The PDK used here is ASAP7 with modified .lib files: the timing, capacitance and power values were changed, while the .lef, .gds and wire RC files are unchanged. All results below are for the modified .lib, and differ from what the original PDK gives.

==> config.mk <==
export PLATFORM = asap7
export DESIGN_NAME = interrupt_controller_flat
export DESIGN_NICKNAME = d
export VERILOG_FILES = /design/src/rtl/interrupt_controller_if.sv /design/src/rtl/interrupt_controller.sv /design/src/flat_wrapper.sv
export SDC_FILE = /design/constraint.sdc
export NUM_CORES = 1
export LEC_CHECK = 0
export CAP_MARGIN = 20
export CORE_UTILIZATION = 61
export CORNER = TC
export CTS_CLUSTER_SIZE = 12
export DETAILED_ROUTE_END_ITERATION = 12
export DONT_BUFFER_PORTS = 1
export HOLD_SLACK_MARGIN = 2.0
export PLACE_DENSITY = 0.79
export SLEW_MARGIN = 40
export SYNTH_ARGS = -nofsm -noshare
export SYNTH_HDL_FRONTEND = slang
export SYNTH_SLANG_ARGS = --single-unit
export TC_NLDM_LIB_FILES = /design/modified/asap7sc7p5t_AO_RVT_TT_nldm_211120.lib /design/modified/asap7sc7p5t_INVBUF_RVT_TT_nldm_220122.lib /design/modified/asap7sc7p5t_OA_RVT_TT_nldm_211120.lib /design/modified/asap7sc7p5t_SIMPLE_RVT_TT_nldm_211120.lib /design/modified/asap7sc7p5t_SEQ_RVT_TT_nldm_220123.lib
==> constraint.sdc <==
# times in ps, capacitances in fF
create_clock -name Clock -period 650 [get_ports Clock]
set_input_delay 130 -clock Clock [delete_from_list [all_inputs] [get_ports Clock]]
set_output_delay 130 -clock Clock [all_outputs]
set_load 1 [all_outputs]
==> src/rtl/interrupt_controller_if.sv <==
// -----------------------------------------------------------------------------
// interrupt_controller_if
// Groups the request, mask-bus and control-unit handshake signals of the
// interrupt controller.
//   irq        : raw asynchronous request lines (level-high)
//   MaskIn     : load mask register from BusMuxOut
//   BusMuxOut  : 32-bit datapath bus
//   IntAck     : control unit accepts the presented request (pulse)
//   IntReturn  : control unit finished the ISR (pulse)
//   interrupt  : one-hot request presented to the control unit
//   IntActive  : a request is presented or being serviced
//   Cause      : {IntActive, 23'b0, grant_id[7:0]}
//   MaskOut    : mask register, zero-extended
// master = control unit / bus side, slave = interrupt controller.
// -----------------------------------------------------------------------------
interface interrupt_controller_if #(
  parameter int InterruptsNum = 2
);
  logic [InterruptsNum-1:0] irq;
  logic                     MaskIn;
  logic [31:0]              BusMuxOut;
  logic                     IntAck;
  logic                     IntReturn;
  logic [InterruptsNum-1:0] interrupt;
  logic                     IntActive;
  logic [31:0]              Cause;
  logic [31:0]              MaskOut;

  modport master (
    output irq, MaskIn, BusMuxOut, IntAck, IntReturn,
    input  interrupt, IntActive, Cause, MaskOut
  );

  modport slave (
    input  irq, MaskIn, BusMuxOut, IntAck, IntReturn,
    output interrupt, IntActive, Cause, MaskOut
  );
endinterface

==> src/rtl/interrupt_controller.sv <==
// -----------------------------------------------------------------------------
// interrupt_controller
// Synchronizes and edge-detects external interrupt lines, latches them as
// pending requests, masks them, and presents the lowest-index eligible request
// to the control unit until it is acknowledged. No nesting: a new request is
// only presented after the control unit returns from the ISR.
// Ports:
//   Clock : single clock, rising edge
//   Reset : asynchronous active-low reset
//   bus   : interrupt_controller_if.slave (irq, mask bus, handshake, outputs)
// -----------------------------------------------------------------------------
module interrupt_controller #(
  parameter int InterruptsNum = 2
) (
  input  logic                  Clock,
  input  logic                  Reset,
  interrupt_controller_if.slave bus
);

  localparam int N = InterruptsNum;

  typedef enum logic [1:0] {
    IDLE    = 2'd0,
    REQ     = 2'd1,
    SERVICE = 2'd2
  } state_t;

  state_t       state_r;
  state_t       state_s;
  logic [N-1:0] s1_r;
  logic [N-1:0] s2_r;
  logic [N-1:0] s3_r;
  logic [N-1:0] edge_r;
  logic [N-1:0] pending_r;
  logic [N-1:0] pending_s;
  logic [N-1:0] mask_r;
  logic [N-1:0] eligible_s;
  logic [N-1:0] clr_s;
  logic [4:0]   grant_id_r;
  logic [4:0]   grant_id_s;
  logic         active_s;
  logic         unused_bus_s;

  // Lowest set index of v (bit 0 has highest priority); 0 when v is empty.
  function automatic logic [4:0] lowest_index(input logic [N-1:0] v);
    logic [4:0] idx;
    idx = 5'd0;
    for (int i = N - 1; i >= 0; i--) begin
      idx = v[i] ? 5'(i) : idx;
    end
    return idx;
  endfunction

  // One-hot vector with only bit id set.
  function automatic logic [N-1:0] onehot(input logic [4:0] id);
    logic [N-1:0] v;
    for (int i = 0; i < N; i++) begin
      v[i] = (5'(i) == id);
    end
    return v;
  endfunction

  // Upper bus bits are intentionally ignored by the mask load.
  assign unused_bus_s = ^bus.BusMuxOut;

  // Synchronizer chain plus registered rising-edge pulse.  Registering the
  // pulse places the pending set three edges after irq is first sampled.
  always_ff @(posedge Clock or negedge Reset) begin
    if (!Reset) begin
      s1_r   <= '0;
      s2_r   <= '0;
      s3_r   <= '0;
      edge_r <= '0;
    end else begin
      s1_r   <= bus.irq;
      s2_r   <= s1_r;
      s3_r   <= s2_r;
      edge_r <= s2_r & ~s3_r;
    end
  end

  // Pending set/clear: a new edge on the granted bit wins over the ack clear.
  always_comb begin
    pending_s  = (pending_r & ~clr_s) | edge_r;
    eligible_s = pending_r & mask_r;
  end

  // Pending and mask registers; masking never clears pending bits.
  always_ff @(posedge Clock or negedge Reset) begin
    if (!Reset) begin
      pending_r <= '0;
      mask_r    <= '1;
    end else begin
      pending_r <= pending_s;
      if (bus.MaskIn) begin
        mask_r <= bus.BusMuxOut[N-1:0];
      end else begin
        mask_r <= mask_r;
      end
    end
  end

  // Next-state logic: the grant is frozen from IDLE exit until return.
  always_comb begin
    state_s    = state_r;
    grant_id_s = grant_id_r;
    clr_s      = '0;
    case (state_r)
      IDLE: begin
        if (|eligible_s) begin
          state_s    = REQ;
          grant_id_s = lowest_index(eligible_s);
        end else begin
          state_s    = IDLE;
        end
      end
      REQ: begin
        // Ack has precedence over a simultaneous return.
        if (bus.IntAck) begin
          state_s = SERVICE;
          clr_s   = onehot(grant_id_r);
        end else begin
          state_s = REQ;
        end
      end
      SERVICE: begin
        if (bus.IntReturn) begin
          state_s    = IDLE;
          grant_id_s = 5'd0;
        end else begin
          state_s    = SERVICE;
        end
      end
      default: begin
        state_s    = IDLE;
        grant_id_s = 5'd0;
      end
    endcase
  end

  // State and grant registers.
  always_ff @(posedge Clock or negedge Reset) begin
    if (!Reset) begin
      state_r    <= IDLE;
      grant_id_r <= 5'd0;
    end else begin
      state_r    <= state_s;
      grant_id_r <= grant_id_s;
    end
  end

  // Outputs are decoded from registers only, so they are stable all cycle.
  always_comb begin
    active_s = (state_r == REQ) || (state_r == SERVICE);
    if (state_r == REQ) begin
      bus.interrupt = onehot(grant_id_r);
    end else begin
      bus.interrupt = '0;
    end
    bus.IntActive = active_s;
    bus.Cause     = {active_s, 23'd0, 3'd0, grant_id_r};
    bus.MaskOut   = 32'(mask_r);
  end

endmodule
==> src/flat_wrapper.sv <==
// flat-port wrapper written by rule: the top's interface ports become plain ports
module interrupt_controller_flat 
#(
  parameter int InterruptsNum = 2
)
  (Clock, Reset, bus_irq, bus_MaskIn, bus_BusMuxOut, bus_IntAck, bus_IntReturn, bus_interrupt, bus_IntActive, bus_Cause, bus_MaskOut);
  interrupt_controller_if #(.InterruptsNum(InterruptsNum)) bus_i ();
  input  logic Clock;
  input  logic Reset;
  input wire logic [$bits(bus_i.irq)-1:0] bus_irq;
  input wire logic [$bits(bus_i.MaskIn)-1:0] bus_MaskIn;
  input wire logic [$bits(bus_i.BusMuxOut)-1:0] bus_BusMuxOut;
  input wire logic [$bits(bus_i.IntAck)-1:0] bus_IntAck;
  input wire logic [$bits(bus_i.IntReturn)-1:0] bus_IntReturn;
  output wire logic [$bits(bus_i.interrupt)-1:0] bus_interrupt;
  output wire logic [$bits(bus_i.IntActive)-1:0] bus_IntActive;
  output wire logic [$bits(bus_i.Cause)-1:0] bus_Cause;
  output wire logic [$bits(bus_i.MaskOut)-1:0] bus_MaskOut;
  assign bus_i.irq = bus_irq;
  assign bus_i.MaskIn = bus_MaskIn;
  assign bus_i.BusMuxOut = bus_BusMuxOut;
  assign bus_i.IntAck = bus_IntAck;
  assign bus_i.IntReturn = bus_IntReturn;
  assign bus_interrupt = bus_i.interrupt;
  assign bus_IntActive = bus_i.IntActive;
  assign bus_Cause = bus_i.Cause;
  assign bus_MaskOut = bus_i.MaskOut;
  interrupt_controller #(.InterruptsNum(InterruptsNum)) u_core (.Clock(Clock), .Reset(Reset), .bus(bus_i));
endmodule
==> asap7_excerpts/config.mk <==
# From asap7/config.mk (excerpt)
# A value set with ?= is a default, which the design's own settings replace.
export DONT_USE_CELLS          = *x1p*_ASAP7* *xp*_ASAP7*
export DONT_USE_CELLS          += SDF* ICG*
export IO_PLACER_H             ?= M4
export IO_PLACER_V             ?= M5
export MIN_ROUTING_LAYER       ?= M2
export MIN_CLK_ROUTING_LAYER   ?= M4
export MAX_ROUTING_LAYER       ?= M7
==> asap7_excerpts/tech.lef <==
# From asap7/lef/asap7_tech_1x_201209.lef (excerpt)
LAYER M2
  TYPE ROUTING ;
  DIRECTION HORIZONTAL ;
  WIDTH 0.018 ;
  PITCH 0.045 0.036 ;
END M2
LAYER M3
  TYPE ROUTING ;
  DIRECTION VERTICAL ;
  PITCH 0.036 ;
  WIDTH 0.018 ;
END M3
LAYER M4
  TYPE ROUTING ;
  DIRECTION HORIZONTAL ;
  PITCH 0.048 ;
  WIDTH 0.024 ;
END M4
LAYER M5
  TYPE ROUTING ;
  DIRECTION VERTICAL ;
  PITCH 0.048 ;
  WIDTH 0.024 ;
END M5
LAYER M6
  TYPE ROUTING ;
  DIRECTION HORIZONTAL ;
  PITCH 0.064 ;
  WIDTH 0.032 ;
END M6
LAYER M7
  TYPE ROUTING ;
  DIRECTION VERTICAL ;
  PITCH 0.064 ;
  WIDTH 0.032 ;
  TYPE ROUTING ;
  DIRECTION VERTICAL ;
END M7
# From asap7/lef/asap7sc7p5t_28_R_1x_220121a.lef (excerpt)
SITE asap7sc7p5t
  CLASS CORE ;
  SIZE 0.054 BY 0.270 ;
END asap7sc7p5t
==> asap7_excerpts/setRC.tcl <==
# From asap7/setRC.tcl (excerpt)
# Resistance in kohm and capacitance in fF, per um of wire. Final timing uses extracted values instead.
set_layer_rc -layer M2 -resistance 4.62311E-02 -capacitance 1.84542E-01
set_layer_rc -layer M3 -resistance 3.63251E-02 -capacitance 1.53955E-01
set_layer_rc -layer M4 -resistance 2.03083E-02 -capacitance 1.89434E-01
set_layer_rc -layer M5 -resistance 1.93005E-02 -capacitance 1.71593E-01
set_layer_rc -layer M6 -resistance 1.18619E-02 -capacitance 1.76146E-01
set_layer_rc -layer M7 -resistance 1.25311E-02 -capacitance 1.47030E-01
set_wire_rc -signal -resistance 3.23151E-02 -capacitance 1.73323E-01
set_wire_rc -clock -resistance 5.13971E-02 -capacitance 1.44549E-01
==> asap7_excerpts/modified/cells.lib <==
/* modified .lib (not the original values) */
/* Excerpt of the modified library that the flow read. It holds, for a selection of cell families,
   the type with the most instances after synthesis of the first run. Some cells of the worst setup
   path after synthesis of the first run are included. Some of that path's arcs have their delay
   table, with only the index points near the path's slews and loads. Further tables are examples,
   with their first few index points only. All files have the units and conditions of the first.
   Other cells, attributes and tables are omitted. */
/* /design/modified/asap7sc7p5t_AO_RVT_TT_nldm_211120.lib (modified) */
library (asap7sc7p5t_AO_RVT_TT_nldm_211120) {
  delay_model : table_lookup;
  capacitive_load_unit (1,ff);
  leakage_power_unit : "1pW";
  time_unit : "1ps";
  voltage_unit : "1V";
  nom_voltage : 0.7;
  lu_table_template (delay_template_7x7_x1) {
    variable_1 : input_net_transition;
    variable_2 : total_output_net_capacitance;
  }
  cell (AO32x1_ASAP7_75t_R) {
    area : 0.11664;
    leakage_power () {
      value : 178.422;
    }
    pin (Y) {
      direction : output;
      function : "(A1 * A2 * A3) + (B1 * B2)";
      timing () {
        related_pin : "A1";
        timing_sense : positive_unate;
        timing_type : combinational;
        cell_rise (delay_template_7x7_x1) {
          index_1 ("5, 10");
          index_2 ("0.72, 1.44, 2.88");
          values ( \
            "32.4055, 37.78, 47.1966", \
            "34.2993, 39.7525, 49.1656" \
          );
        }
      }
    }
    pin (A1) {
      direction : input;
      capacitance : 0.406943;
      rise_capacitance : 0.403794;
      fall_capacitance : 0.406943;
    }
    pin (A2) {
      direction : input;
      capacitance : 0.337666;
      rise_capacitance : 0.337666;
      fall_capacitance : 0.334677;
    }
    pin (A3) {
      direction : input;
      capacitance : 0.376915;
      rise_capacitance : 0.376915;
      fall_capacitance : 0.373451;
    }
    pin (B1) {
      direction : input;
      capacitance : 0.358871;
      rise_capacitance : 0.358871;
      fall_capacitance : 0.35886;
    }
    pin (B2) {
      direction : input;
      capacitance : 0.324918;
      rise_capacitance : 0.324918;
      fall_capacitance : 0.320334;
    }
  }
}
/* /design/modified/asap7sc7p5t_INVBUF_RVT_TT_nldm_220122.lib (modified) */
library (asap7sc7p5t_INVBUF_RVT_TT_nldm_211120) {
  lu_table_template (delay_template_7x7_x1) {
    variable_1 : input_net_transition;
    variable_2 : total_output_net_capacitance;
  }
  power_lut_template (power_template_7x7_x1) {
    variable_1 : input_transition_time;
    variable_2 : total_output_net_capacitance;
  }
  cell (BUFx2_ASAP7_75t_R) {
    area : 0.0729;
    leakage_power () {
      value : 156.89;
    }
    pin (Y) {
      direction : output;
      function : "A";
      timing () {
        related_pin : "A";
        timing_sense : positive_unate;
        timing_type : combinational;
        cell_rise (delay_template_7x7_x1) {
          index_1 ("5, 10");
          index_2 ("1.44, 2.88, 5.76");
          values ( \
            "15.4252, 18.4452, 23.8874", \
            "17.0444, 20.001, 25.5428" \
          );
        }
      }
      internal_power () {
        related_pin : "A";
        rise_power (power_template_7x7_x1) {
          index_1 ("5, 10, 20");
          index_2 ("1.44, 2.88, 5.76");
          values ( \
            "0.149462, 0.156609, 0.163064", \
            "0.146327, 0.152881, 0.16019", \
            "0.139802, 0.143986, 0.148679" \
          );
        }
      }
    }
    pin (A) {
      direction : input;
      capacitance : 0.427423;
      rise_capacitance : 0.427423;
      fall_capacitance : 0.427384;
    }
  }
  cell (INVx1_ASAP7_75t_R) {
    area : 0.04374;
    leakage_power () {
      value : 72.1339;
    }
    pin (Y) {
      direction : output;
      function : "!A";
      timing () {
        related_pin : "A";
        timing_sense : negative_unate;
        timing_type : combinational;
        cell_rise (delay_template_7x7_x1) {
          index_1 ("40, 80");
          index_2 ("2.88, 5.76, 11.52");
          values ( \
            "24.283, 34.3672, 53.7612", \
            "33.317, 46.7149, 67.0398" \
          );
        }
      }
      internal_power () {
        related_pin : "A";
        rise_power (power_template_7x7_x1) {
          index_1 ("5, 10, 20");
          index_2 ("0.72, 1.44");
          values ( \
            "0.137381, 0.140975", \
            "0.131348, 0.134739", \
            "0.129232, 0.131376" \
          );
        }
      }
    }
    pin (A) {
      direction : input;
      capacitance : 0.483544;
      rise_capacitance : 0.483544;
      fall_capacitance : 0.483325;
    }
  }
}
/* /design/modified/asap7sc7p5t_OA_RVT_TT_nldm_211120.lib (modified) */
library (asap7sc7p5t_OA_RVT_TT_nldm_211120) {
  lu_table_template (delay_template_7x7_x1) {
    variable_1 : input_net_transition;
    variable_2 : total_output_net_capacitance;
  }
  cell (OA211x2_ASAP7_75t_R) {
    area : 0.11664;
    leakage_power () {
      value : 320.061;
    }
    pin (Y) {
      direction : output;
      function : "(A1 * B * C) + (A2 * B * C)";
      timing () {
        related_pin : "A1";
        timing_sense : positive_unate;
        timing_type : combinational;
        cell_rise (delay_template_7x7_x1) {
          index_1 ("5, 10");
          index_2 ("1.44, 2.88, 5.76");
          values ( \
            "30.4776, 35.3279, 43.4261", \
            "32.1099, 36.9664, 45.0549" \
          );
        }
      }
    }
    pin (A1) {
      direction : input;
      capacitance : 0.458806;
      rise_capacitance : 0.454136;
      fall_capacitance : 0.458806;
    }
    pin (A2) {
      direction : input;
      capacitance : 0.485894;
      rise_capacitance : 0.485652;
      fall_capacitance : 0.485894;
    }
    pin (B) {
      direction : input;
      capacitance : 0.370183;
      rise_capacitance : 0.370183;
      fall_capacitance : 0.364296;
    }
    pin (C) {
      direction : input;
      capacitance : 0.380187;
      rise_capacitance : 0.380187;
      fall_capacitance : 0.372105;
    }
  }
}
/* /design/modified/asap7sc7p5t_SIMPLE_RVT_TT_nldm_211120.lib (modified) */
library (asap7sc7p5t_SIMPLE_RVT_TT_nldm_211120) {
  lu_table_template (delay_template_7x7_x1) {
    variable_1 : input_net_transition;
    variable_2 : total_output_net_capacitance;
  }
  cell (AND3x1_ASAP7_75t_R) {
    area : 0.08748;
    leakage_power () {
      value : 183.383;
    }
    pin (Y) {
      direction : output;
      function : "(A * B * C)";
      timing () {
        related_pin : "A";
        timing_sense : positive_unate;
        timing_type : combinational;
        cell_rise (delay_template_7x7_x1) {
          index_1 ("20, 40");
          index_2 ("0.72, 1.44, 2.88");
          values ( \
            "34.4059, 39.3158, 47.8394", \
            "40.8382, 45.8955, 54.5271" \
          );
        }
      }
    }
    pin (A) {
      direction : input;
      capacitance : 0.513087;
      rise_capacitance : 0.512519;
      fall_capacitance : 0.513087;
    }
    pin (B) {
      direction : input;
      capacitance : 0.481123;
      rise_capacitance : 0.481123;
      fall_capacitance : 0.470758;
    }
    pin (C) {
      direction : input;
      capacitance : 0.480492;
      rise_capacitance : 0.480492;
      fall_capacitance : 0.469171;
    }
  }
  cell (NAND2x1_ASAP7_75t_R) {
    area : 0.08748;
    leakage_power () {
      value : 141.415;
    }
    pin (Y) {
      direction : output;
      function : "(!A) + (!B)";
      timing () {
        related_pin : "A";
        timing_sense : negative_unate;
        timing_type : combinational;
        cell_rise (delay_template_7x7_x1) {
          index_1 ("5, 10, 20");
          index_2 ("0.72, 1.44");
          values ( \
            "13.1789, 16.9435", \
            "15.3575, 19.2456", \
            "20.0034, 23.8182" \
          );
        }
      }
    }
    pin (A) {
      direction : input;
      capacitance : 0.752539;
      rise_capacitance : 0.752539;
      fall_capacitance : 0.725018;
    }
    pin (B) {
      direction : input;
      capacitance : 0.752652;
      rise_capacitance : 0.751521;
      fall_capacitance : 0.752652;
    }
  }
  cell (NOR2x1_ASAP7_75t_R) {
    area : 0.08748;
    leakage_power () {
      value : 80.4215;
    }
    pin (Y) {
      direction : output;
      function : "(!A * !B)";
      timing () {
        related_pin : "A";
        timing_sense : negative_unate;
        timing_type : combinational;
        cell_rise (delay_template_7x7_x1) {
          index_1 ("5, 10");
          index_2 ("0.72, 1.44");
          values ( \
            "13.8642, 18.0554", \
            "16.1104, 20.3346" \
          );
        }
      }
    }
    pin (A) {
      direction : input;
      capacitance : 0.981333;
      rise_capacitance : 0.944468;
      fall_capacitance : 0.981333;
    }
    pin (B) {
      direction : input;
      capacitance : 0.996836;
      rise_capacitance : 0.996836;
      fall_capacitance : 0.994416;
    }
  }
  cell (OR2x2_ASAP7_75t_R) {
    area : 0.08748;
    leakage_power () {
      value : 150.186;
    }
    pin (Y) {
      direction : output;
      function : "(A) + (B)";
      timing () {
        related_pin : "A";
        timing_sense : positive_unate;
        timing_type : combinational;
        cell_rise (delay_template_7x7_x1) {
          index_1 ("5, 10, 20");
          index_2 ("1.44, 2.88, 5.76");
          values ( \
            "27.2875, 32.2632, 41.1641", \
            "29.8894, 34.8886, 43.7936", \
            "34.8557, 39.7904, 48.6917" \
          );
        }
      }
    }
    pin (A) {
      direction : input;
      capacitance : 0.567523;
      rise_capacitance : 0.554913;
      fall_capacitance : 0.567523;
    }
    pin (B) {
      direction : input;
      capacitance : 0.583256;
      rise_capacitance : 0.583256;
      fall_capacitance : 0.581906;
    }
  }
  cell (TIEHIx1_ASAP7_75t_R) {
    area : 0.04374;
    leakage_power () {
      value : 1.42047;
    }
    pin (H) {
      direction : output;
      function : "1";
    }
  }
  cell (XOR2x2_ASAP7_75t_R) {
    area : 0.16038;
    leakage_power () {
      value : 483.376;
    }
    pin (Y) {
      direction : output;
      function : "(A * !B) + (!A * B)";
      timing () {
        related_pin : "A";
        timing_sense : positive_unate;
        timing_type : combinational;
        when : "!B";
        cell_rise (delay_template_7x7_x1) {
          index_1 ("5, 10, 20");
          index_2 ("1.44, 2.88");
          values ( \
            "26.4289, 30.9112", \
            "27.813, 32.2921", \
            "30.3792, 34.8375" \
          );
        }
      }
    }
    pin (A) {
      direction : input;
      capacitance : 0.884004;
      rise_capacitance : 0.805581;
      fall_capacitance : 0.884004;
    }
    pin (B) {
      direction : input;
      capacitance : 0.93315;
      rise_capacitance : 0.93315;
      fall_capacitance : 0.925764;
    }
  }
}
/* /design/modified/asap7sc7p5t_SEQ_RVT_TT_nldm_220123.lib (modified) */
library (asap7sc7p5t_SEQ_RVT_TT_nldm_220123) {
  lu_table_template (delay_template_7x7) {
    variable_1 : input_net_transition;
    variable_2 : total_output_net_capacitance;
  }
  power_lut_template (passive_power_template_7x1) {
    variable_1 : input_transition_time;
  }
  cell (DFFASRHQNx1_ASAP7_75t_R) {
    area : 0.37908;
    leakage_power () {
      value : 406.863;
    }
    pin (QN) {
      direction : output;
      function : "IQN";
      timing () {
        related_pin : "CLK";
        timing_sense : non_unate;
        timing_type : rising_edge;
        cell_fall (delay_template_7x7) {
          index_1 ("5, 10");
          index_2 ("2.88, 5.76, 11.52");
          values ( \
            "97.4633, 116.936, 148.277", \
            "99.9708, 119.443, 150.791" \
          );
        }
      }
    }
    pin (CLK) {
      direction : input;
      capacitance : 0.361061;
      rise_capacitance : 0.361061;
      fall_capacitance : 0.359655;
      internal_power () {
        when : "(!D * !RESETN * !SETN * !QN)";
        rise_power (passive_power_template_7x1) {
          index_1 ("5, 10");
          values ( \
            "0.365809, 0.361828" \
          );
        }
      }
    }
    pin (D) {
      direction : input;
      capacitance : 0.43811;
      rise_capacitance : 0.43811;
      fall_capacitance : 0.435829;
    }
    pin (RESETN) {
      direction : input;
      capacitance : 0.577036;
      rise_capacitance : 0.577036;
      fall_capacitance : 0.575113;
    }
    pin (SETN) {
      direction : input;
      capacitance : 0.841971;
      rise_capacitance : 0.840247;
      fall_capacitance : 0.841971;
    }
    ff (IQN,IQNN) {
      clear : "!SETN";
      clocked_on : "CLK";
      next_state : "!D";
      preset : "!RESETN";
    }
  }
}
Results with the modified .lib:
## The excerpt's cells in the synthesized netlist of the first run

Instances and area:

| cell type | number | area of all instances (um2) |
|---|---|---|
| BUFx2 | 62 | 4.520 |
| DFFASRHQNx1 | 15 | 5.686 |
| INVx1 | 10 | 0.437 |
| NAND2x1 | 4 | 0.350 |
| AND3x1 | 3 | 0.262 |
| OA211x2 | 2 | 0.233 |
| NOR2x1 | 2 | 0.175 |
| XOR2x2 | 1 | 0.160 |
| AO32x1 | 1 | 0.117 |
| OR2x2 | 1 | 0.087 |
| TIEHIx1 | 1 | 0.044 |
| other types (8) | 12 | 1.137 |
| all cells | 114 | 13.209 |

## Cell delays on the worst setup path before layout of the first run

OpenSTA, ideal clock, no wires.

| launch | value |
|---|---|
| path kind | register to output |
| launch clock arrival | 0.0 ps |

Arcs:

| cell type | pins | transitions | slew at the input (ps) | output load (fF) | cell delay (ps) | output arrival (ps) |
|---|---|---|---|---|---|---|
| DFFASRHQNx1 | CLK->QN | rise->fall | 0.0 | 2.98 | 95.6 | 95.6 |
| INVx1 | A->Y | fall->rise | 56.3 | 3.67 | 31.1 | 126.7 |
| AND3x1 | A->Y | rise->rise | 38.2 | 1.00 | 42.2 | 169.0 |

| at the end point | value |
|---|---|
| arrival time | 169.0 ps |
| data required time | 520.0 ps |
| slack | 351.0 ps |

Results with the modified .lib:
==> impl_metrics.env, run 1 <==
export IMPL_status="completed"
export IMPL_ir_drop_uv=2269
export IMPL_wl_per_cell_um=1.269
export IMPL_grt_pass1_vias=733
export IMPL_synth_avg_cell_area_um2=0.1159
export IMPL_n_antenna_cell=0
export IMPL_fin_crit_sh=0.5562
export IMPL_syn2layout_area_growth_pct=-0.4376
export IMPL_critical_path_max_fanout=10
export IMPL_maxSlewViolCount=0
export IMPL_synth_area_um2=13.21
export IMPL_clk_pin_slew_ps=22
export IMPL_fin_crit_ps=361.5
export IMPL_die_x_um=6.653
export IMPL_synth_seq_cells=15
export IMPL_crit_path_top_delay_cell="DFFASRHQNx1"
export IMPL_hold_viol_final=0
export IMPL_cp_required_ps=520
export IMPL_dp_hpwl_um=181.6
export IMPL_port_buffers=0
export IMPL_placed_area_um2=12.73
export IMPL_grt_max_degree=16
export IMPL_drt_total_wl_um=203
export IMPL_cts_sinks=15
export IMPL_yosysWarningCount=1
export IMPL_holdWs_ps=47.32
export IMPL_ant_nets=0
export IMPL_path_class="reg2out"
export IMPL_drc=0
export IMPL_coreArea_um2=19.83
export IMPL_clock_path_buffers=2
export IMPL_nets=168
export IMPL_postCtsSetupBuffers=0
export IMPL_relSlewSlack=0.6731
export IMPL_start_util=0.6661
export IMPL_setup_violations=0
export IMPL_ctsResizeCount=0
export IMPL_crit_chain="XOR2x2"
export IMPL_design_area_um2=13.15
export IMPL_p_per_area_nw_per_um2=6727
export IMPL_design_die_area_um2=44.26
export IMPL_cts_buffers=3
export IMPL_critPathMaxStageDelay_ps=129
export IMPL_pin_count=106
export IMPL_cp_top_family="flip-flops"
export IMPL_yosysSeqAreaShare=0.4305
export IMPL_synthDistinctLibCells=19
export IMPL_syn_inst=114
export IMPL_hold_buffers=0
export IMPL_worstPathArrival_ps=232
export IMPL_cp_start_kind="flip-flop"
export IMPL_drt_vias_per_instance=4.475
export IMPL_crit_buf_inv=0
export IMPL_n_fill_cell=119
export IMPL_final_setup_tns_ps=0
export IMPL_firstDrtPassIters=2
export IMPL_rsz0062_at_grt="no"
export IMPL_grt_pass1_wl_um=299
export IMPL_place_gp_congestion=0.4923
export IMPL_end_kind="primary output"
export IMPL_cts_root_buffer="BUFx2"
export IMPL_leakage_nw=8.305
export IMPL_clock_latency_ps=36
export IMPL_drive_above_1_share=0.1016
export IMPL_drv_cap=0
export IMPL_grt_ovfl_total=0
export IMPL_globalRouteTotalUtil=0.05507
export IMPL_min_delay_path_class="in2async"
export IMPL_cts_tree="built"
export IMPL_rows=16
export IMPL_cts_htree_levels=1
export IMPL_die_h_um=6.653
export IMPL_clock_fmax_mhz=2766
export IMPL_skew_ps=2.486
export IMPL_drt_initial_drc_count=1
export IMPL_worst_pin_slew_ps=104.6
export IMPL_vias=716
metal layers:
layer,global-route usage,vias to the layer above,routed length (µm),part of all wire
M3,0.09064,91,81,0.40
M7,0,-,0,0
M2,0.07471,343,42,0.21
M5,0.05467,0,31,0.15
M4,0.06117,43,48,0.24
M1,-,239,-,-
M6,0,0,0,0
cells in the final DEF (no fill, tap or decap):
cell / instances
AND3x1: 3
INVx1: 10
OA211x2: 2
DFFASRHQNx1: 15
OR2x2: 1
AO32x1: 1
BUFx2: 3
NOR2x1: 2
TIEHIx1: 15
XOR2x2: 1
BUFx10: 1
TIELOx1: 60
AND2x2: 2
AND4x1: 2
OAI21x1: 2
NAND2x1: 4
OA21x2: 2
AO21x2: 1
AO21x1: 1
sequential cells by signal (all words and copies together), names as in the netlist:
| signal | flops |
|---|---|
| u_core.s3_r | 2 |
| u_core.pending_r | 2 |
| u_core.grant_id_r | 1 |
| u_core.s2_r | 2 |
| u_core.edge_r | 2 |
| u_core.s1_r | 2 |
| u_core.state_r | 2 |
| u_core.mask_r | 2 |
stage by stage:
step	instances	total power [mW]	utilization	setup WS (ps)
global placement	156	0.07137	0.6419	339.3
global route	160	0.09194	0.6632	278.8
CTS	160	0.08830	0.6632	289.8
floorplan	187	0.07798	-	351.0
detailed placement	156	0.07207	0.6419	336.7
finish	160	0.08847	0.6632	288.5
power breakdown:
part / switching [mW] / internal (mW)
Combinational: 0.0119 / 0.0119
Clock: 0.00745 / 0.00960
Sequential: 0.00590 / 0.0417
layout make-up:
type | instances | area [µm²] | area share
Clock buffer | 4 | 0.4228 | 0.03215
Inverter | 10 | 0.4374 | 0.03326
Tie cell | 75 | 3.281 | 0.2494
Tap cell | 32 | 0.9331 | 0.07095
Multi-Input combinational cell | 24 | 2.391 | 0.1818
Sequential cell | 15 | 5.686 | 0.4324
synthesized netlist by cell type (all sizes together):
| library cell | n | area share |
|---|---|---|
| OR2 | 1 | 0.0066 |
| AND4 | 2 | 0.015 |
| DFFASRHQN | 15 | 0.43 |
| NOR2 | 2 | 0.013 |
| OA211 | 2 | 0.018 |
| INV | 10 | 0.033 |
| OA21 | 2 | 0.015 |
| TIEHI | 1 | 0.0033 |
| XOR2 | 1 | 0.012 |
| AND2 | 2 | 0.013 |
| AND3 | 3 | 0.020 |
| AO32 | 1 | 0.0088 |
| BUF | 63 | 0.35 |
| AO21 | 2 | 0.014 |
| TIELO | 1 | 0.0033 |
| NAND2 | 4 | 0.026 |
| OAI21 | 2 | 0.018 |
cells by family (layout without fill, tap and decap cells):
family | count (synthesis) | in the layout | synth area share
buffers and inverters | 73 | 14 | 0.3819
XOR/XNOR | 1 | 1 | 0.01214
flip-flops | 15 | 15 | 0.4305
other | 2 | 75 | 0.006623
AO/OA/AOI/OAI | 9 | 9 | 0.07395
AND/OR/NAND/NOR | 14 | 14 | 0.09492
path summary, 6_finish.rpt:
| check | start | cells past startpoint | slack [ps] | end |
|---|---|---|---|---|
| min | Reset | 0 | 47 | u_core.mask_r[1]$_DFFE_PN1P_ |
| max reg2reg | u_core.state_r[1]$_DFF_PN0_ | 3 | 376 | u_core.grant_id_r[0]$_DFFE_PN0P_ |
| min in group Clock | u_core.s1_r[1]$_DFF_PN0_ | 1 | 62 | u_core.s2_r[1]$_DFF_PN0_ |
| min reg2reg | u_core.s1_r[1]$_DFF_PN0_ | 1 | 62 | u_core.s2_r[1]$_DFF_PN0_ |
| max | u_core.state_r[1]$_DFF_PN0_ | 1 | 288 | bus_IntActive |
| max in group asynchronous | Reset | 0 | 573 | u_core.mask_r[0]$_DFFE_PN1P_ |
Note: power is estimated with default switching activity, not from simulation.
==> run 2: changes to the inputs <==
- clock period: 650 -> 350 ps (I/O delays scaled with it)
Results with the modified .lib:
==> impl_metrics.env, run 2 (synthesis gave the netlist of run 1 again) <==
export IMPL_wl_m3_um=79
export IMPL_worstPathArrival_ps=230
export IMPL_design_area_um2=13.22
export IMPL_most_common_layout_cells="TIELOx1 (60), DFFASRHQNx1 (15), TIEHIx1 (15), INVx1 (10)"
export IMPL_place_gp_congestion=0.4923
export IMPL_fin_crit_ps=300.4
export IMPL_drt_initial_drc_count=4
export IMPL_firstDrtPassIters=2
export IMPL_reg2reg_from="u_core.state_r[1]$_DFF_PN0_"
export IMPL_dr_wl_m4_um=48
export IMPL_start_util=0.6661
export IMPL_r2r_cells=3
export IMPL_status="completed"
export IMPL_ir_drop_uv=3830
export IMPL_postCtsSetupBuffers=0
export IMPL_critical_path_max_fanout=7
export IMPL_setup_violations=0
export IMPL_die_h_um=6.653
export IMPL_globalRouteTotalUtil=0.05541
export IMPL_ctsResizeCount=0
export IMPL_nets=169
export IMPL_rows=16
export IMPL_skew_ps=2.114
export IMPL_cts_tree="built"
export IMPL_drt_total_wl_um=203
export IMPL_placed_area_um2=12.73
export IMPL_fin_crit_sh=0.8582
export IMPL_endpoint="bus_interrupt[0]"
export IMPL_cp_start_kind="flip-flop"
export IMPL_drive_above_1_share=0.1085
export IMPL_ant_nets=0
export IMPL_end_kind="primary output"
export IMPL_cp_required_ps=280
export IMPL_n_antenna_cell=0
export IMPL_grt_pass1_wl_um=302
export IMPL_grt_max_degree=16
export IMPL_cts_htree_levels=1
export IMPL_leakage_nw=8.383
export IMPL_cts_sinks=15
export IMPL_die_x_um=6.653
export IMPL_port_buffers=0
export IMPL_n_fill_cell=120
export IMPL_design_die_area_um2=44.26
export IMPL_path_class="reg2out"
export IMPL_vias=717
export IMPL_cts_buffers=3
export IMPL_holdWs_ps=9.202
export IMPL_clock_fmax_mhz=3329
export IMPL_drt_vias_per_instance=4.453
export IMPL_clk_pin_slew_ps=21
export IMPL_cts_root_buffer="BUFx2"
export IMPL_grt_ovfl_total=0
export IMPL_maxSlewViolCount=0
export IMPL_wirelength_m2_um=42
export IMPL_dp_hpwl_um=181.6
export IMPL_final_setup_tns_ps=0
export IMPL_syn2layout_area_growth_pct=0.1143
export IMPL_p_per_area_nw_per_um2=12470
export IMPL_clock_path_buffers=2
export IMPL_rrSetupSlack_ps=77
export IMPL_pin_count=106
export IMPL_min_delay_path_class="in2reg"
export IMPL_reg2reg_to="u_core.grant_id_r[0]$_DFFE_PN0P_"
export IMPL_wl_per_cell_um=1.261
export IMPL_rsz0062_at_grt="no"
export IMPL_drv_cap=0
export IMPL_drc=0
export IMPL_top_layer="M5"
export IMPL_relSlewSlack=0.6770
export IMPL_mostFrequentLayoutCell="TIELOx1"
export IMPL_worst_pin_slew_ps=103.4
export IMPL_clock_latency_ps=36
export IMPL_crit_start="u_core.state_r[0]$_DFF_PN0_"
export IMPL_coreArea_um2=19.83
export IMPL_hold_viol_final=0
export IMPL_grt_pass1_vias=731
run 2: area by class of cell:
cell class | count | area, µm² | area share
sequential | 15 | 5.686 | 0.4300
tie | 75 | 3.281 | 0.2481
multi-input combinational | 24 | 2.391 | 0.1808
tap | 32 | 0.9331 | 0.07056
inverter | 10 | 0.4374 | 0.03308
clock buffer | 4 | 0.4228 | 0.03197
timing repair buffer | 1 | 0.07290 | 0.005513
run 2: through the flow:
| stage | utilization | worst slack (ps) | power [mW] | std cells |
|---|---|---|---|---|
| global placement | 0.6419 | 87.87 | 0.1325 | 156 |
| CTS | 0.6669 | 49.81 | 0.1649 | 161 |
| finish | 0.6669 | 49.64 | 0.1649 | 161 |
| detailed placement | 0.6419 | 80.81 | 0.1338 | 156 |
| floorplan | - | 111.0 | 0.1448 | 187 |
| global route | 0.6669 | 38.82 | 0.1717 | 161 |
run 2: worst min path at each step:
| stage | from | end | slack, ps | cells past startpoint |
|---|---|---|---|---|
| finish | bus_irq[1] | u_core.s1_r[1]$_DFF_PN0_ | 9 | 0 |
| global route | bus_irq[0] | u_core.s1_r[0]$_DFF_PN0_ | 4 | 0 |
| CTS | bus_irq[1] | u_core.s1_r[1]$_DFF_PN0_ | 8 | 0 |
| detailed placement | Reset | u_core.mask_r[0]$_DFFE_PN1P_ | 33 | 0 |
| global placement | Reset | u_core.mask_r[0]$_DFFE_PN1P_ | 33 | 0 |
| floorplan | Reset | u_core.mask_r[0]$_DFFE_PN1P_ | 31 | 0 |
run 2: metal layers:
layer	vias up	track usage
M6	0	0
M3	94	0.09138
M5	0	0.05467
M4	43	0.06019
M1	241	-
M7	-	0
M2	339	0.07651
run 2: timing repair:
item / in CTS / in global routing
setup endpoints to repair: 0 / 0
hold endpoints to repair: 15 / 0
hold buffers: 1 / 0
run 2: report_power, final:
part	leakage [nW]	internal, mW	switching, mW
clock network	0.588	0.0178	0.0135
logic	4.02	0.0221	0.0230
registers	3.78	0.0775	0.0109
total	8.38	0.117	0.0475
run 2: worst max-delay path, cell delays in order, from the launching register on:
cell	delay, ps
DFFASRHQNx1	111
INVx1	37
AND3x1	46
==> run 3: changes to the inputs <==
- ABC_AREA: not set -> 1
Results with the modified .lib:
==> impl_metrics.env, run 3 <==
export IMPL_path_class="reg2out"
export IMPL_place_inst=171
export IMPL_start_util=0.6511
export IMPL_n_antenna_cell=0
export IMPL_yosysMostFrequentCell="BUFx2"
export IMPL_leakage_nw=9.121
export IMPL_cp_required_ps=280
export IMPL_hold_viol_final=0
export IMPL_drt_initial_drc_count=0
export IMPL_ys_flop_type="DFFASRHQNx1"
export IMPL_clkPwrFrac=0.129
export IMPL_drive_above_1_share=0.1268
export IMPL_wl_per_cell_um=1.165
export IMPL_p_sw_mw=0.05816
export IMPL_critical_path_max_fanout=4
export IMPL_ctsResizeCount=0
export IMPL_relSlewSlack=0.7409
export IMPL_fin_crit_sh=0.8811
export IMPL_wirelength_m2_um=42
export IMPL_critPathMaxStageDelay_ps=116
export IMPL_wl_m3_um=81
export IMPL_cts_tree="built"
export IMPL_vias=739
export IMPL_maxSlewViolCount=0
export IMPL_grt_max_degree=16
export IMPL_drc=0
export IMPL_synth_top_area_share=0.4004
export IMPL_design_die_area_um2=46.57
export IMPL_syn_inst=125
export IMPL_power_internal_mw=0.1113
export IMPL_coreArea_um2=21.81
export IMPL_rsz0062_at_grt="no"
export IMPL_firstDrtPassIters=1
export IMPL_p_seq_frac=0.507
export IMPL_netlist_top_cells_count="BUFx2 (61), DFFASRHQNx1 (15), INVx1 (11), NAND2x1 (11)"
export IMPL_p_per_area_nw_per_um2=11850
export IMPL_status="completed"
export IMPL_pwr_share_comb=0.364
export IMPL_grt_pass1_wl_um=292
export IMPL_power_total_mw=0.1695
export IMPL_yosysTopAreaCell="DFFASRHQNx1"
export IMPL_most_common_layout_cells="TIELOx1 (60), DFFASRHQNx1 (15), TIEHIx1 (15), INVx1 (11), NAND2x1 (11)"
export IMPL_drt_vias_per_instance=4.199
export IMPL_clock_latency_ps=35
export IMPL_die_h_um=6.824
export IMPL_instances_no_fill=176
export IMPL_mostFrequentLayoutCell="TIELOx1"
export IMPL_globalRouteTotalUtil=0.05052
export IMPL_fin_crit_ps=308.4
export IMPL_yosysSeqAreaShare=0.4004
export IMPL_dp_hpwl_um=188.8
export IMPL_setup_violations=0
export IMPL_worst_pin_slew_ps=82.90
export IMPL_clock_path_buffers=2
export IMPL_crit_path_top_delay_cell="DFFASRHQNx1"
export IMPL_yosysWarningCount=1
export IMPL_crit_chain="NAND2x2 > INVx3 > NAND2x1 > INVx1"
export IMPL_rows=17
export IMPL_synth_seq_cells=15
export IMPL_cts_htree_levels=1
export IMPL_place_gp_congestion=0.4837
export IMPL_postCtsSetupBuffers=0
export IMPL_pin_count=106
export IMPL_syn2layout_area_growth_pct=0.7183
export IMPL_synthDistinctLibCells=16
export IMPL_ir_drop_uv=5240
export IMPL_clock_fmax_mhz=3243
export IMPL_drt_total_wl_um=205
export IMPL_die_x_um=6.824
export IMPL_dr_wl_m4_um=41
export IMPL_cts_buffers=3
export IMPL_drv_cap=0
export IMPL_cts_root_buffer="BUFx2"
export IMPL_clk_pin_slew_ps=19
export IMPL_grt_pass1_vias=758
export IMPL_fin_util=0.6557
export IMPL_end_kind="primary output"
export IMPL_skew_ps=2.172
export IMPL_min_delay_path_class="in2reg"
export IMPL_cp_start_kind="flip-flop"
export IMPL_nets=182
export IMPL_async_flop_share=1.000
export IMPL_hold_buffers=1
export IMPL_ant_nets=0
export IMPL_synth_avg_cell_area_um2=0.1136
export IMPL_grt_ovfl_total=0
export IMPL_cts_sinks=15
export IMPL_worstPathArrival_ps=238
export IMPL_p_sw_frac=0.3431
export IMPL_final_setup_tns_ps=0
export IMPL_synth_area_um2=14.20
export IMPL_port_buffers=0
export IMPL_ys_top_cells_by_area="DFFASRHQNx1 (40%), BUFx2 (31%), NAND2x1 (6.8%)"
## run 3: power by group through the flow
| stage | registers (mW) | logic [mW] | clock network (mW) |
|---|---|---|---|
| floorplan | 0.0866 | 0.0680 | 0 |
| finish | 0.0859 | 0.0617 | 0.0219 |
| global placement | 0.0871 | 0.0597 | 0 |
| detailed placement | 0.0875 | 0.0606 | 0 |
| global route | 0.0864 | 0.0658 | 0.0234 |
| CTS | 0.0859 | 0.0616 | 0.0223 |
## run 3: final cells by class
cell class	instances	area (µm²)
Multi-Input combinational cell	28	2.974
Tie cell	75	3.281
Timing Repair Buffer	1	0.07290
Sequential cell	15	5.686
Clock buffer	4	0.2916
Inverter	19	1.006
Fill cell	143	7.509
Tap cell	34	0.9914
## run 3: critical path: cells and delay by family, from the launching register on
family | cells | cell delay (ps)
flops | 1 | 116
simple gates | 2 | 60
buf+inv | 2 | 26
## run 3: final timing paths
kind	start	end	slack [ps]	cells past startpoint
setup / recovery	u_core.state_r[1]$_DFF_PN0_	bus_interrupt[0]	42	4
hold / removal	bus_irq[0]	u_core.s1_r[0]$_DFF_PN0_	12	0
setup reg to reg	u_core.state_r[1]$_DFF_PN0_	u_core.state_r[0]$_DFF_PN0_	120	3
hold reg to reg	u_core.s1_r[0]$_DFF_PN0_	u_core.s2_r[0]$_DFF_PN0_	62	1
max in group asynchronous	Reset	u_core.mask_r[1]$_DFFE_PN1P_	286	1
min in group asynchronous	Reset	u_core.s2_r[1]$_DFF_PN0_	16	1
## run 3: metrics by stage
step / cell area (µm²) / hold WS, ps / setup slack [ps]
2_1_floorplan: 17.39 / 31.33 / 93.78
3_3_place_gp: 13.94 / 32.98 / 87.75
3_5_place_dp: 13.94 / 32.93 / 84.89
4_1_cts: 14.30 / 11.15 / 40.59
5_1_grt: 14.30 / 9.182 / 32.71
6_report: 14.30 / 11.65 / 41.63
## run 3: kinds of logic (layout without fill, tap and decap cells)
group	after synthesis	after routing	synth area share
other cells	2	75	0.006160
compound gates	8	8	0.05852
simple gates	19	19	0.1396
buf+inv	80	24	0.3840
flops	15	15	0.4004
xor+xnor	1	1	0.01129
## run 3: per-layer routing
layer  global-route usage  up-vias  share of wire
M5                0.05561        0           0.20
M7                      0        -              0
M4                0.04957       47           0.20
M6                      0        0              0
M2                0.07061      339           0.20
M3                0.08231       91           0.40
M1                      -      262              -
